<file path="src/rtl/hazard_sb_unit_pkg.sv">
// Shared constants for the hazard/scoreboard unit: bypass selects,
// write-back source encoding and the mul/div down-counter width.
package hazard_pkg;

  localparam int CNT_W = 4;

  typedef enum logic [1:0] {
    WB_ALU  = 2'd0,
    WB_MEM  = 2'd1,
    WB_LINK = 2'd2,
    WB_RSV  = 2'd3
  } wbsel_e;

  localparam logic [2:0] FWD_RF     = 3'b000;
  localparam logic [2:0] FWD_EX     = 3'b010;
  localparam logic [2:0] FWD_MEM    = 3'b100;
  localparam logic [2:0] FWD_WB_ALU = 3'b110;
  localparam logic [2:0] FWD_WB_MEM = 3'b111;

  // Link and reserved encodings resolve like ALU results.
  function automatic logic is_load(input logic [1:0] wbsel);
    return (wbsel == WB_MEM);
  endfunction

endpackage

</file>
<file path="src/rtl/hazard_sb_unit_if.sv">
// Pipeline-side bundle for hazard_sb_unit: ID operands, EX/MEM/WB
// write-back info, mul/div issue and the resulting stall/bypass controls.
interface hazard_sb_unit_if #(parameter int NRD = 2);

  logic [NRD*5-1:0] id_rs;
  logic [NRD-1:0]   id_rs_used;
  logic [4:0]       id_rd;
  logic             id_regwr;
  logic             id_md;
  logic             ex_regwr;
  logic [1:0]       ex_wbsel;
  logic [4:0]       ex_rd;
  logic             mem_regwr;
  logic [1:0]       mem_wbsel;
  logic [4:0]       mem_rd;
  logic             wb_regwr;
  logic [1:0]       wb_wbsel;
  logic [4:0]       wb_rd;
  logic             md_issue;
  logic [4:0]       md_rd;
  logic             flush;
  logic             stall;
  logic [NRD*3-1:0] fwd_sel;
  logic             md_busy;

  modport master (
    output id_rs, id_rs_used, id_rd, id_regwr, id_md,
    output ex_regwr, ex_wbsel, ex_rd, mem_regwr, mem_wbsel, mem_rd,
    output wb_regwr, wb_wbsel, wb_rd, md_issue, md_rd, flush,
    input  stall, fwd_sel, md_busy
  );

  modport slave (
    input  id_rs, id_rs_used, id_rd, id_regwr, id_md,
    input  ex_regwr, ex_wbsel, ex_rd, mem_regwr, mem_wbsel, mem_rd,
    input  wb_regwr, wb_wbsel, wb_rd, md_issue, md_rd, flush,
    output stall, fwd_sel, md_busy
  );

endinterface

</file>
<file path="src/rtl/hazard_sb_unit_md_scoreboard.sv">
// Single-entry mul/div scoreboard: tracks busy, the outstanding destination
// register and a down-counter of remaining result-latency cycles.
module md_scoreboard
  import hazard_pkg::*;
#(
  parameter int MD_LAT = 4
) (
  input  logic       clk,
  input  logic       rst,
  input  logic       issue,
  input  logic [4:0] issue_rd,
  output logic       busy,
  output logic [4:0] rd
);

  localparam logic [CNT_W-1:0] LOAD_VAL = CNT_W'(MD_LAT - 1);

  logic             busy_r, busy_nxt_s;
  logic [CNT_W-1:0] cnt_r, cnt_nxt_s;
  logic [4:0]       rd_r, rd_nxt_s;

  // Next-state: count down while busy, accept a new issue only when idle.
  always_comb begin
    busy_nxt_s = busy_r;
    cnt_nxt_s  = cnt_r;
    rd_nxt_s   = rd_r;
    if (busy_r) begin
      if (cnt_r == {CNT_W{1'b0}}) begin
        busy_nxt_s = 1'b0;
      end else begin
        cnt_nxt_s = cnt_r - {{(CNT_W-1){1'b0}}, 1'b1};
      end
    end else if (issue) begin
      busy_nxt_s = 1'b1;
      cnt_nxt_s  = LOAD_VAL;
      rd_nxt_s   = issue_rd;
    end else begin
      busy_nxt_s = 1'b0;
    end
  end

  // State register; reset abandons any in-flight operation.
  always_ff @(posedge clk) begin
    if (rst) begin
      busy_r <= 1'b0;
      cnt_r  <= {CNT_W{1'b0}};
      rd_r   <= 5'd0;
    end else begin
      busy_r <= busy_nxt_s;
      cnt_r  <= cnt_nxt_s;
      rd_r   <= rd_nxt_s;
    end
  end

  assign busy = busy_r;
  assign rd   = rd_r;

endmodule

</file>
<file path="src/rtl/hazard_sb_unit.sv">
// ID-stage hazard unit: per-port bypass select, load-use stall and mul/div
// scoreboard stall. Optional stall counter enabled by HAZARD_PERF_EN.
module hazard_sb_unit
  import hazard_pkg::*;
#(
  parameter int NRD    = 2,
  parameter int MD_LAT = 4
) (
  input  logic               clk,
  input  logic               rst,
  hazard_sb_unit_if.slave    hif
`ifdef HAZARD_PERF_EN
  ,
  output logic [31:0]        stall_cnt
`endif
);

  logic             md_busy_s;
  logic [4:0]       md_rd_s;
  logic [NRD-1:0]   port_stall_s;
  logic [NRD-1:0]   md_hit_s;
  logic [NRD*3-1:0] fwd_raw_s;
  logic             md_waw_s;
  logic             stall_s;
  logic [NRD*3-1:0] fwd_s;

  md_scoreboard #(.MD_LAT(MD_LAT)) u_md_scoreboard (
    .clk      (clk),
    .rst      (rst),
    .issue    (hif.md_issue),
    .issue_rd (hif.md_rd),
    .busy     (md_busy_s),
    .rd       (md_rd_s)
  );

  for (genvar i = 0; i < NRD; i++) begin : g_port
    logic [4:0] rs_s;
    logic       act_s;
    logic [2:0] sel_s;
    logic       ld_stall_s;

    assign rs_s  = hif.id_rs[i*5 +: 5];
    assign act_s = hif.id_rs_used[i] && (rs_s != 5'd0);

    // Youngest matching producer wins; a load still in EX or MEM cannot bypass.
    always_comb begin
      sel_s      = FWD_RF;
      ld_stall_s = 1'b0;
      if (!act_s) begin
        sel_s = FWD_RF;
      end else if (hif.ex_regwr && (hif.ex_rd == rs_s)) begin
        if (is_load(hif.ex_wbsel)) begin
          ld_stall_s = 1'b1;
        end else begin
          sel_s = FWD_EX;
        end
      end else if (hif.mem_regwr && (hif.mem_rd == rs_s)) begin
        if (is_load(hif.mem_wbsel)) begin
          ld_stall_s = 1'b1;
        end else begin
          sel_s = FWD_MEM;
        end
      end else if (hif.wb_regwr && (hif.wb_rd == rs_s)) begin
        if (is_load(hif.wb_wbsel)) begin
          sel_s = FWD_WB_MEM;
        end else begin
          sel_s = FWD_WB_ALU;
        end
      end else begin
        sel_s = FWD_RF;
      end
    end

    assign port_stall_s[i]     = ld_stall_s;
    assign md_hit_s[i]         = act_s && md_busy_s && (rs_s == md_rd_s);
    assign fwd_raw_s[i*3 +: 3] = sel_s;
  end

  // x0 destinations never block a following writer.
  assign md_waw_s = md_busy_s && hif.id_regwr && (hif.id_rd == md_rd_s) && (md_rd_s != 5'd0);

  // Flush squashes the ID instruction, so it needs neither stall nor bypass.
  always_comb begin
    stall_s = 1'b0;
    fwd_s   = {(NRD*3){1'b0}};
    if (hif.flush) begin
      stall_s = 1'b0;
      fwd_s   = {(NRD*3){1'b0}};
    end else begin
      stall_s = (|port_stall_s) || (|md_hit_s) || md_waw_s || (md_busy_s && hif.id_md);
      fwd_s   = fwd_raw_s;
    end
  end

  assign hif.stall   = stall_s;
  assign hif.fwd_sel = fwd_s;
  assign hif.md_busy = md_busy_s;

`ifdef HAZARD_PERF_EN
  logic [31:0] stall_cnt_r;

  // Saturating count of stalled cycles.
  always_ff @(posedge clk) begin
    if (rst) begin
      stall_cnt_r <= 32'd0;
    end else if (stall_s && (stall_cnt_r != 32'hFFFF_FFFF)) begin
      stall_cnt_r <= stall_cnt_r + 32'd1;
    end else begin
      stall_cnt_r <= stall_cnt_r;
    end
  end

  assign stall_cnt = stall_cnt_r;
`endif

endmodule

</file>
<file path="src/flat_wrapper.sv">
// flat-port wrapper written by rule: the top's interface ports become plain ports
module hazard_sb_unit_flat import hazard_pkg::*;
#(
  parameter int NRD    = 2,
  parameter int MD_LAT = 4
)
  (clk, rst, hif_id_rs, hif_id_rs_used, hif_id_rd, hif_id_regwr, hif_id_md, hif_ex_regwr, hif_ex_wbsel, hif_ex_rd, hif_mem_regwr, hif_mem_wbsel, hif_mem_rd, hif_wb_regwr, hif_wb_wbsel, hif_wb_rd, hif_md_issue, hif_md_rd, hif_flush, hif_stall, hif_fwd_sel, hif_md_busy);
  hazard_sb_unit_if #(.NRD(NRD)) hif_i ();
  input  logic clk;
  input  logic rst;
  input wire logic [$bits(hif_i.id_rs)-1:0] hif_id_rs;
  input wire logic [$bits(hif_i.id_rs_used)-1:0] hif_id_rs_used;
  input wire logic [$bits(hif_i.id_rd)-1:0] hif_id_rd;
  input wire logic [$bits(hif_i.id_regwr)-1:0] hif_id_regwr;
  input wire logic [$bits(hif_i.id_md)-1:0] hif_id_md;
  input wire logic [$bits(hif_i.ex_regwr)-1:0] hif_ex_regwr;
  input wire logic [$bits(hif_i.ex_wbsel)-1:0] hif_ex_wbsel;
  input wire logic [$bits(hif_i.ex_rd)-1:0] hif_ex_rd;
  input wire logic [$bits(hif_i.mem_regwr)-1:0] hif_mem_regwr;
  input wire logic [$bits(hif_i.mem_wbsel)-1:0] hif_mem_wbsel;
  input wire logic [$bits(hif_i.mem_rd)-1:0] hif_mem_rd;
  input wire logic [$bits(hif_i.wb_regwr)-1:0] hif_wb_regwr;
  input wire logic [$bits(hif_i.wb_wbsel)-1:0] hif_wb_wbsel;
  input wire logic [$bits(hif_i.wb_rd)-1:0] hif_wb_rd;
  input wire logic [$bits(hif_i.md_issue)-1:0] hif_md_issue;
  input wire logic [$bits(hif_i.md_rd)-1:0] hif_md_rd;
  input wire logic [$bits(hif_i.flush)-1:0] hif_flush;
  output wire logic [$bits(hif_i.stall)-1:0] hif_stall;
  output wire logic [$bits(hif_i.fwd_sel)-1:0] hif_fwd_sel;
  output wire logic [$bits(hif_i.md_busy)-1:0] hif_md_busy;
  assign hif_i.id_rs = hif_id_rs;
  assign hif_i.id_rs_used = hif_id_rs_used;
  assign hif_i.id_rd = hif_id_rd;
  assign hif_i.id_regwr = hif_id_regwr;
  assign hif_i.id_md = hif_id_md;
  assign hif_i.ex_regwr = hif_ex_regwr;
  assign hif_i.ex_wbsel = hif_ex_wbsel;
  assign hif_i.ex_rd = hif_ex_rd;
  assign hif_i.mem_regwr = hif_mem_regwr;
  assign hif_i.mem_wbsel = hif_mem_wbsel;
  assign hif_i.mem_rd = hif_mem_rd;
  assign hif_i.wb_regwr = hif_wb_regwr;
  assign hif_i.wb_wbsel = hif_wb_wbsel;
  assign hif_i.wb_rd = hif_wb_rd;
  assign hif_i.md_issue = hif_md_issue;
  assign hif_i.md_rd = hif_md_rd;
  assign hif_i.flush = hif_flush;
  assign hif_stall = hif_i.stall;
  assign hif_fwd_sel = hif_i.fwd_sel;
  assign hif_md_busy = hif_i.md_busy;
  hazard_sb_unit #(.NRD(NRD), .MD_LAT(MD_LAT)) u_core (.clk(clk), .rst(rst), .hif(hif_i));
endmodule
</file>
<file path="config.mk">
export PLATFORM = ihp-sg13g2
export DESIGN_NAME = hazard_sb_unit_flat
export DESIGN_NICKNAME = d
export VERILOG_FILES = /design/src/rtl/hazard_sb_unit_pkg.sv /design/src/rtl/hazard_sb_unit_if.sv /design/src/rtl/hazard_sb_unit_md_scoreboard.sv /design/src/rtl/hazard_sb_unit.sv /design/src/flat_wrapper.sv
export SDC_FILE = /design/constraint.sdc
export NUM_CORES = 1
export LEC_CHECK = 0
export CAP_MARGIN = 15
export CORE_ASPECT_RATIO = 1.1
export CORE_MARGIN = 24
export CORE_UTILIZATION = 32
export CTS_CLUSTER_SIZE = 5
export DETAILED_ROUTE_END_ITERATION = 6
export DONT_BUFFER_PORTS = 1
export PLACE_DENSITY = 0.45
export RECOVER_POWER = 25
export SYNTH_ARGS = -nofsm -noshare
export SYNTH_HDL_FRONTEND = slang
export SYNTH_SLANG_ARGS = --single-unit
export TNS_END_PERCENT = 30
</file>
<file path="constraint.sdc">
create_clock -name clk -period 2.2 [get_ports clk]
set_clock_uncertainty 0.15 [all_clocks]
set_input_delay 0.11 -clock clk [delete_from_list [all_inputs] [get_ports clk]]
set_output_delay 0.11 -clock clk [all_outputs]
set_load 0.03 [all_outputs]
</file>
# [After elaboration in Yosys (flattened, before gate mapping)]
# Cells that the tools add are included.
[word_totals] wordCells=73 reg_bits=10 inputBits=52
[classes] addsub=1 mux=27 n_bitwise=1 reduce_logical=28 eq_ne=13
[ops] cell="$eq 5x5->1" count=9
[ops] cell="$mux 3" count=9
[ops] cell="$logic_and 1x1->1" count=16
[ops] cell="$reduce_bool 5->1" count=3
[ops] cell="$mux 1" count=13
[ops] cell="$mux 4" count=3
[ops] cell="$eq 2x1->1 const B" count=3
[ops] cell="$mux 6" count=1
[ops] cell="$logic_not 4->1" count=1
[ops] cell="$reduce_and 2->1" count=2
[ops] cell="$reduce_or 2->1" count=2
[ops] cell="$sub 4x1->4 const B" count=1
[ops] cell="$logic_or 1x1->1" count=3
[ops] cell="$mux 2" count=1
[ops] cell="$ne 2x2->1 const B" count=1
[ops] cell="$reduce_bool 2->1" count=1
[ops] cell="$not 1->1" count=1

# [Longest topological paths before layout]
# Gate-level depths: netlist of the first run.
[depth] ltp_word=10 depth_mapped=6 mapped_depth_nobuf=6

# [Modules after synthesis]
# Synthesis of the first run repeated with hierarchy kept, for this count alone.
[unflattened] hier_cells=151 area_unflattened_um2=2061.1
[modules_own_cells] module="hazard_sb_unit" cells_each=101 area_per_inst_um2=1224.7 n_inst=1
[modules_own_cells] module="md_scoreboard" cells_each=50 area_per_inst_um2=836.4 n_inst=1

# [Least setup slack after synthesis of the first run]
# Ideal clock, no wire load.
[synth_path] kind="input to output" startpoint="input port hif_id_rs[9]" endpoint="output port hif_stall" path_buffers=0 path_slack_ns=1.028 required_time_ns=1.940 cell_stages=6 t_arrival_ns=0.912 cell_sequence="xor2_1 nor4_2 and3_2 or3_1 a21o_1 nand3_1"
[synth_via] elab_chain_cells=10 elab_cells_between_ends=18
[synth_rtl] item="start, declared" line_no="flat_wrapper.sv:11" text="input wire logic [$bits(hif_i.id_rs)-1:0] hif_id_rs;"
[synth_rtl] item="$eq 5x5->1" line_no="hazard_sb_unit.sv:57" text="end else if (hif.mem_regwr && (hif.mem_rd == rs_s)) begin"
[synth_rtl] item="$logic_and 1x1->1" line_no="hazard_sb_unit.sv:57"
[synth_rtl] item="$mux 1" line_no="hazard_sb_unit.sv:57"
[synth_rtl] item="$mux 1" line_no="hazard_sb_unit.sv:51" text="end else if (hif.ex_regwr && (hif.ex_rd == rs_s)) begin"
[synth_rtl] item="$mux 1" line_no="hazard_sb_unit.sv:49" text="if (!act_s) begin"
[synth_rtl] item="$reduce_or 2->1" line_no="hazard_sb_unit.sv:90" text="stall_s = (|port_stall_s) || (|md_hit_s) || md_waw_s || (md_busy_s && hif.id_md);"
[synth_rtl] item="$logic_or 1x1->1 * (3 in series)" line_no="hazard_sb_unit.sv:90"
[synth_rtl] item="$mux 1 *" line_no="hazard_sb_unit.sv:86" text="if (hif.flush) begin"
[synth_rtl] item="end, declared" line_no="flat_wrapper.sv:28" text="output wire logic [$bits(hif_i.stall)-1:0] hif_stall;"
# Every way passes the cells marked *; elsewhere a longest branch is shown, timed or not.

# [Worst setup path after layout of the first run]
[layout_path] startpoint="register u_core.u_md_scoreboard.busy_r (netlist: u_core.u_md_scoreboard.busy)" endpoint="register u_core.u_md_scoreboard.rd_r[2] (netlist: u_core.u_md_scoreboard.rd[2])"
[layout_via] elab_chain_cells=2
[layout_rtl] item="start, declared" line_no="hazard_sb_unit_md_scoreboard.sv:18" text="logic busy_r, busy_nxt_s;"
[layout_rtl] item="start signal, assigned" line_no="hazard_sb_unit_md_scoreboard.sv:49" text="busy_r <= busy_nxt_s;"
[layout_rtl] item="$not 1->1 (no source line)"
[layout_rtl] item="$reduce_and 2->1 (no source line)"
[layout_rtl] item="end signal, assigned" line_no="hazard_sb_unit_md_scoreboard.sv:51" text="rd_r <= rd_nxt_s;"
[layout_rtl] item="end, declared" line_no="hazard_sb_unit_md_scoreboard.sv:20" text="logic [4:0] rd_r, rd_nxt_s;"
# No other way between the ends.
# A chain may end at the register's enable or synchronous reset.

==> results.yml, run 1 <==
sta:
  fmax_mhz: 676
  drv_slew: 0
  setup_violations: 0
  drv_fanout: 0
  grt_setup_unrepaired: "no"
  tightest_slew_ns: 0.473
  period_share_pct: 67.3
  tns_ns: 0
  min_period_ns: 1.48
  timing_hold_violations_final: 0
  maxSlewHeadroom_pct: 81.1
power:
  p_leak_uw: 0.238
  peakVddDrop_uv: 2000
  power_uw: 450
  powerDensity_nw_per_um2: 201
worst_setup_path:
  critPathBufInv: 2
  path_class: "reg -> reg"
  end_kind: "flop"
  reg2reg_to: "u_core.u_md_scoreboard.rd[2]"
  worstPathMaxFanout: 7
  crit_required_ns: 2.10
  rrSetupSlack_ns: 0.72
  max_stage_delay_ns: 0.38
  cp-start-kind: "flop"
  reg2reg_depth: 5
  cpMostUsedCell: "nand2_1"
  critical_path.top_delay_family: "buffers and inverters"
  r2r_start: "u_core.u_md_scoreboard.busy"
  arrival_ns: 1.38
  cp_cell_sequence: "inv_1, nand2_1, nand2_1, a21oi_1, dlygate4sd3_1"
  cp_slowest_cell: "dlygate4sd3_1"
min_path:
  hold_depth: 2
  holdPathEnd: "u_core.u_md_scoreboard.busy"
  worstHoldStart: "hif_md_issue"
  hold_class: "in -> reg"
layout:
  synthToLayoutAreaGrowth_pct: 11.1
  final_cell_count_no_fill: 165
  layout_common_cells: "xor2_1, a21oi_1, nand2_1"
  nets: 219
  final_common_cell: "xor2_1"
  layout-drive-gt1-share_pct: 4.85
  antenna_cells: 0
route:
  drc: 0
  vias: 1043
  wl_per_cell_um: 34.0
  viasPerCell: 6.32
  drtAntennaViolNets: 0
  firstDrtPassIters: 4
  drt_wl_total_um: 5610
  drt-initial-drc-count: 24
grt:
  grt_use_total_pct: 4.67
  grt_pass1_vias: 1081
  use_metal4_pct: 0
  grt_most_used_layer: "Metal2"
  grt_pass1_wl_um: 8280
  grt_use_metal3_pct: 7.75
  grt_max_degree: 11
  antenna_found_initial: 0
  grtUsagemetal2_pct: 11.3
  globalRouteOverflowTotal: 0
floorplan:
  rows: 21
  start_util_pct: 33.8
  io_pins: 60
  tapCellCount: 0
  coreArea_um2: 5980
  die_h_um: 131
  die_area_um2: 16200
  dieWidth_um: 124
logic_synthesis:
  synth_area_per_cell_um2: 13.8
  ys_seq_area_share_pct: 24.3
  yosys_warnings: 1
  synth_cell_types: 27
  synth_area_um2: 2020
  ys_ff_latch: 10
  synth_cells: 146
clock_tree:
  clkSlewWorstSetupHoldPaths_ns: 0.04
  cts_resized: 0
  clk_latency_ns: 0.17
  htreeDepth: 1
  clock-root-buffer: "buf_4"
  clock_sinks: 10
  cts_buffers: 3
  tritoncts: "done"
  clock_path_buffers: 2
  post-cts-setup-buffers: 0
outcome:
  outcome: "complete, no violations"
placed_design:
  portBuffers: 0
  dp_hpwl_um: 4790
  dp_cells: 154
  gp_congestion: 0.565
job:
  cap_violations: 0
cell families after synthesis:
kind of cell	count (synthesis)	synth area share (%)
DFF	10	24.3
buffers and inverters	5	1.44
xor gates and xnor gates	44	31.6
AOI/OAI and AO/OA	22	10.6
and+or+nand+nor	63	30.8
other	1	0.359
muxes	1	0.898
routing by layer:
| layer | vias up | routed length [µm] |
|---|---|---|
| Metal5 | - | 0 |
| Metal4 | 0 | 147 |
| Metal3 | 20 | 2630 |
| Metal2 | 480 | 2830 |
| Metal1 | 543 | - |
per-stage QoR:
step	hold WS (ns)	worst slack, ns	instance area [µm²]	utilization, %
6_report	0.0416	0.720	2240	37.5
5_1_grt	0.0496	0.633	2240	37.5
4_1_cts	0.0436	0.685	2240	37.4
3_5_place_dp	0.0192	0.896	2080	34.7
3_3_place_gp	0.0173	0.920	2080	34.7
2_1_floorplan	0.0658	1.03	2080	-
report_power, final:
part	internal, µW	total [µW]	switching, µW
sequential	259	270	11.1
clock	49.9	87.3	37.1
combinational	51.4	92.9	41.5
worst max-delay path by stage:
stage                                startpoint                            to  slack [ns]  cells after the start
CTS                 u_core.u_md_scoreboard.busy  u_core.u_md_scoreboard.rd[2]        0.69                      5
global route        u_core.u_md_scoreboard.busy                     hif_stall        0.63                      5
floorplan                          hif_id_rs[9]                     hif_stall        1.03                      6
finish              u_core.u_md_scoreboard.busy  u_core.u_md_scoreboard.rd[2]        0.72                      5
detailed placement  u_core.u_md_scoreboard.busy                     hif_stall        0.90                      5
global placement                   hif_ex_rd[1]                     hif_stall        0.92                      6
worst register-to-register path: stages, from the launching register on:
cell and delay (ns):
dfrbpq_1 0.29, inv_1 0.16, nand2_1 0.23, nand2_1 0.09, a21oi_1 0.07, dlygate4sd3_1 0.38
area by class of cell:
| class | instances | area (µm²) |
|---|---|---|
| flip-flops and latches | 10 | 490 |
| inverters | 4 | 21.8 |
| clock buffers | 3 | 43.5 |
| fillers | 404 | 3740 |
| repair buffers | 8 | 122 |
| tie cells | 10 | 72.6 |
| multi-input cells | 130 | 1490 |
Yosys cell counts:
cell	n	area share, %
a22oi_1	1	0.54
xor2_1	33	24
inv_1	4	1.1
or3_1	1	0.63
and2_1	1	0.45
nor3_1	6	2.7
nor2_1	7	2.5
xnor2_1	11	7.9
nand4_1	3	1.6
dfrbpq_1	10	24
nand2b_1	9	4.0
nor4_2	4	4.3
mux2_1	1	0.90
a221oi_1	1	0.72
o21ai_1	5	2.2
tiehi	1	0.36
a21oi_1	13	5.8
buf_1	1	0.36
nor2b_1	2	0.90
or2_1	3	1.3
or4_1	1	0.72
a21o_1	2	1.3
nand3_1	5	2.2
and3_1	1	0.63
and3_2	1	0.63
nor4_1	7	3.8
nand2_1	12	4.3
flip-flops by register name, summed over array words and instances (netlist names):
name and flops:
u_core.u_md_scoreboard.busy 1, u_core.u_md_scoreboard.rd 5, u_core.u_md_scoreboard.cnt_r 4
timing repair:
action                                 CTS  global route
endpoints found under the hold margin   10             0
setup endpoints to repair                0             0
hold buffers                             7             0
Power figures use the tool's default switching activity.
==> inputs of run 2 (changes only) <==
clock period = 1.52 ns   (was 2.2 ns; I/O delays follow)
==> run 2 against run 1 <==
Effect of this change: combinational power increased by 51%; routed wire length hardly changed; critical endpoint is now hif_stall; highest routed layer unchanged; flip-flop and latch count stayed put; largest power group unchanged.
==> results.yml, run 2 (same netlist as run 1, synthesis figures left out) <==
layout:
  antenna_cells: 0
  post-route-cell-area_um2: 2280
  layout-drive-gt1-share_pct: 7.10
  layout_common_cells: "xor2_1, a21oi_1, nand2_1"
  largest_register_ffs: 5
  nets: 223
  final_common_cell: "xor2_1"
  synthToLayoutAreaGrowth_pct: 12.8
worst_setup_path:
  critPathBufInv: 1
  r2r_start: "u_core.u_md_scoreboard.busy"
  max_stage_delay_ns: 0.25
  arrival_ns: 1.16
  crit_required_ns: 1.29
  worstPathMaxFanout: 5
  cp_slowest_cell: "dfrbpq_1"
  critical_path.top_delay_family: "simple AND/OR/NAND/NOR gates"
  rrSetupSlack_ns: 0.19
  cp-start-kind: "flop"
  reg2reg_to: "u_core.u_md_scoreboard.rd[2]"
  end_kind: "primary output"
  cp_cell_sequence: "xnor2_1, nand4_1, nor3_1, a21o_1, o21ai_1, nand3_1, buf_2"
  path_class: "reg -> out"
  reg2reg_depth: 5
floorplan:
  die_h_um: 131
  start_util_pct: 33.8
  tapCellCount: 0
  dieWidth_um: 124
  rows: 21
  coreArea_um2: 5980
  io_pins: 60
  die_area_um2: 16200
sta:
  min_period_ns: 1.39
  grt_setup_unrepaired: "no"
  tightest_slew_ns: 0.301
  drv_fanout: 0
  setup_violations: 0
  fmax_mhz: 720
  period_share_pct: 91.3
  maxSlewHeadroom_pct: 88.0
  tns_ns: 0
  drv_slew: 0
  timing_hold_violations_final: 0
  fin_ws_ns: 0.132
clock_tree:
  htreeDepth: 1
  clk_latency_ns: 0.17
  clock-root-buffer: "buf_4"
  tritoncts: "done"
  cts_buffers: 3
  clock_path_buffers: 2
  clock_sinks: 10
  post-cts-setup-buffers: 0
  clkSlewWorstSetupHoldPaths_ns: 0.04
placed_design:
  gp_congestion: 0.564
  portBuffers: 0
  pre_cts_slack_ns: 0.259
  postPlaceCellArea_um2: 2110
  dp_hpwl_um: 4750
min_path:
  worstHoldStart: "u_core.u_md_scoreboard.cnt_r[3]"
  holdPathEnd: "u_core.u_md_scoreboard.cnt_r[3]"
  hold_depth: 2
  hold_class: "reg -> reg"
route:
  drt-initial-drc-count: 56
  drt_wl_total_um: 5610
  dr_wl_metal3_um: 2570
  viasPerCell: 6.06
  firstDrtPassIters: 4
  drtAntennaViolNets: 0
  wl_metal2_um: 3030
  wl_per_cell_um: 33.2
  vias: 1024
  drc: 0
  metal4_length_um: 15
grt:
  antenna_found_initial: 0
  grt_max_degree: 11
  grt_pass1_vias: 1127
  grt_use_total_pct: 4.72
  grt_pass1_wl_um: 8450
  globalRouteOverflowTotal: 0
power:
  p_leak_uw: 0.235
  powerDensity_nw_per_um2: 291
  peakVddDrop_uv: 3290
job:
  cap_violations: 0
outcome:
  outcome: "complete, no violations"
==> run 2: final cells by class <==
type	instances	area [µm²]
Tie cell	10	72.6
Timing Repair Buffer	12	152
Clock buffer	3	43.5
Inverter	4	21.8
Sequential cell	10	495
Fill cell	406	3700
Multi-Input combinational cell	130	1490
==> run 2: routing by layer <==
metal,track usage [%],vias to the layer above,share of wire (%)
Metal4,0,0,0.27
Metal3,7.64,4,46
Metal1,-,550,-
Metal2,11.7,470,54
Metal5,0,-,0
==> run 2: report_power, final <==
| group | internal, µW | total [µW] | switching, µW |
|---|---|---|---|
| combinational | 75.7 | 140 | 64.0 |
| sequential | 375 | 389 | 13.4 |
| clock | 72.5 | 134 | 61.6 |
| total | 524 | 663 | 139 |
==> run 2: how the worst max path moves through the flow <==
stage | start | end | slack, ns | cells past startpoint
after floorplan | hif_id_rs[9] | hif_stall | 0.42 | 6
after global placement | u_core.u_md_scoreboard.rd[1] | hif_stall | 0.28 | 7
after detailed placement | u_core.u_md_scoreboard.rd[1] | hif_stall | 0.26 | 7
after CTS | u_core.u_md_scoreboard.rd[1] | hif_stall | 0.07 | 7
after global routing | u_core.u_md_scoreboard.rd[4] | hif_stall | 0.001 | 7
final | u_core.u_md_scoreboard.rd[4] | hif_stall | 0.13 | 7
==> run 2: metrics by stage <==
step	util, %	instances	power (µW)	hold slack (ns)
floorplan	-	155	496	0.0318
global placement	35.2	158	512	-0.0169
detailed placement	35.2	158	515	-0.0155
CTS	37.9	168	661	0.156
global route	38.1	169	692	0.182
finish	38.1	169	663	0.155
==> run 2: what timing repair did <==
item                                    CTS  global route
endpoints found under the setup margin    0             1
hold buffers                              7             0
gates resized for setup                   0             4
hold endpoints to repair                 10             0
==> run 2: worst min-delay path: cells and delay by family, from the launching register on <==
family | cells | cell delay [ns]
buf+inv | 1 | 0.04
flops | 1 | 0.20
simple gates | 1 | 0.04
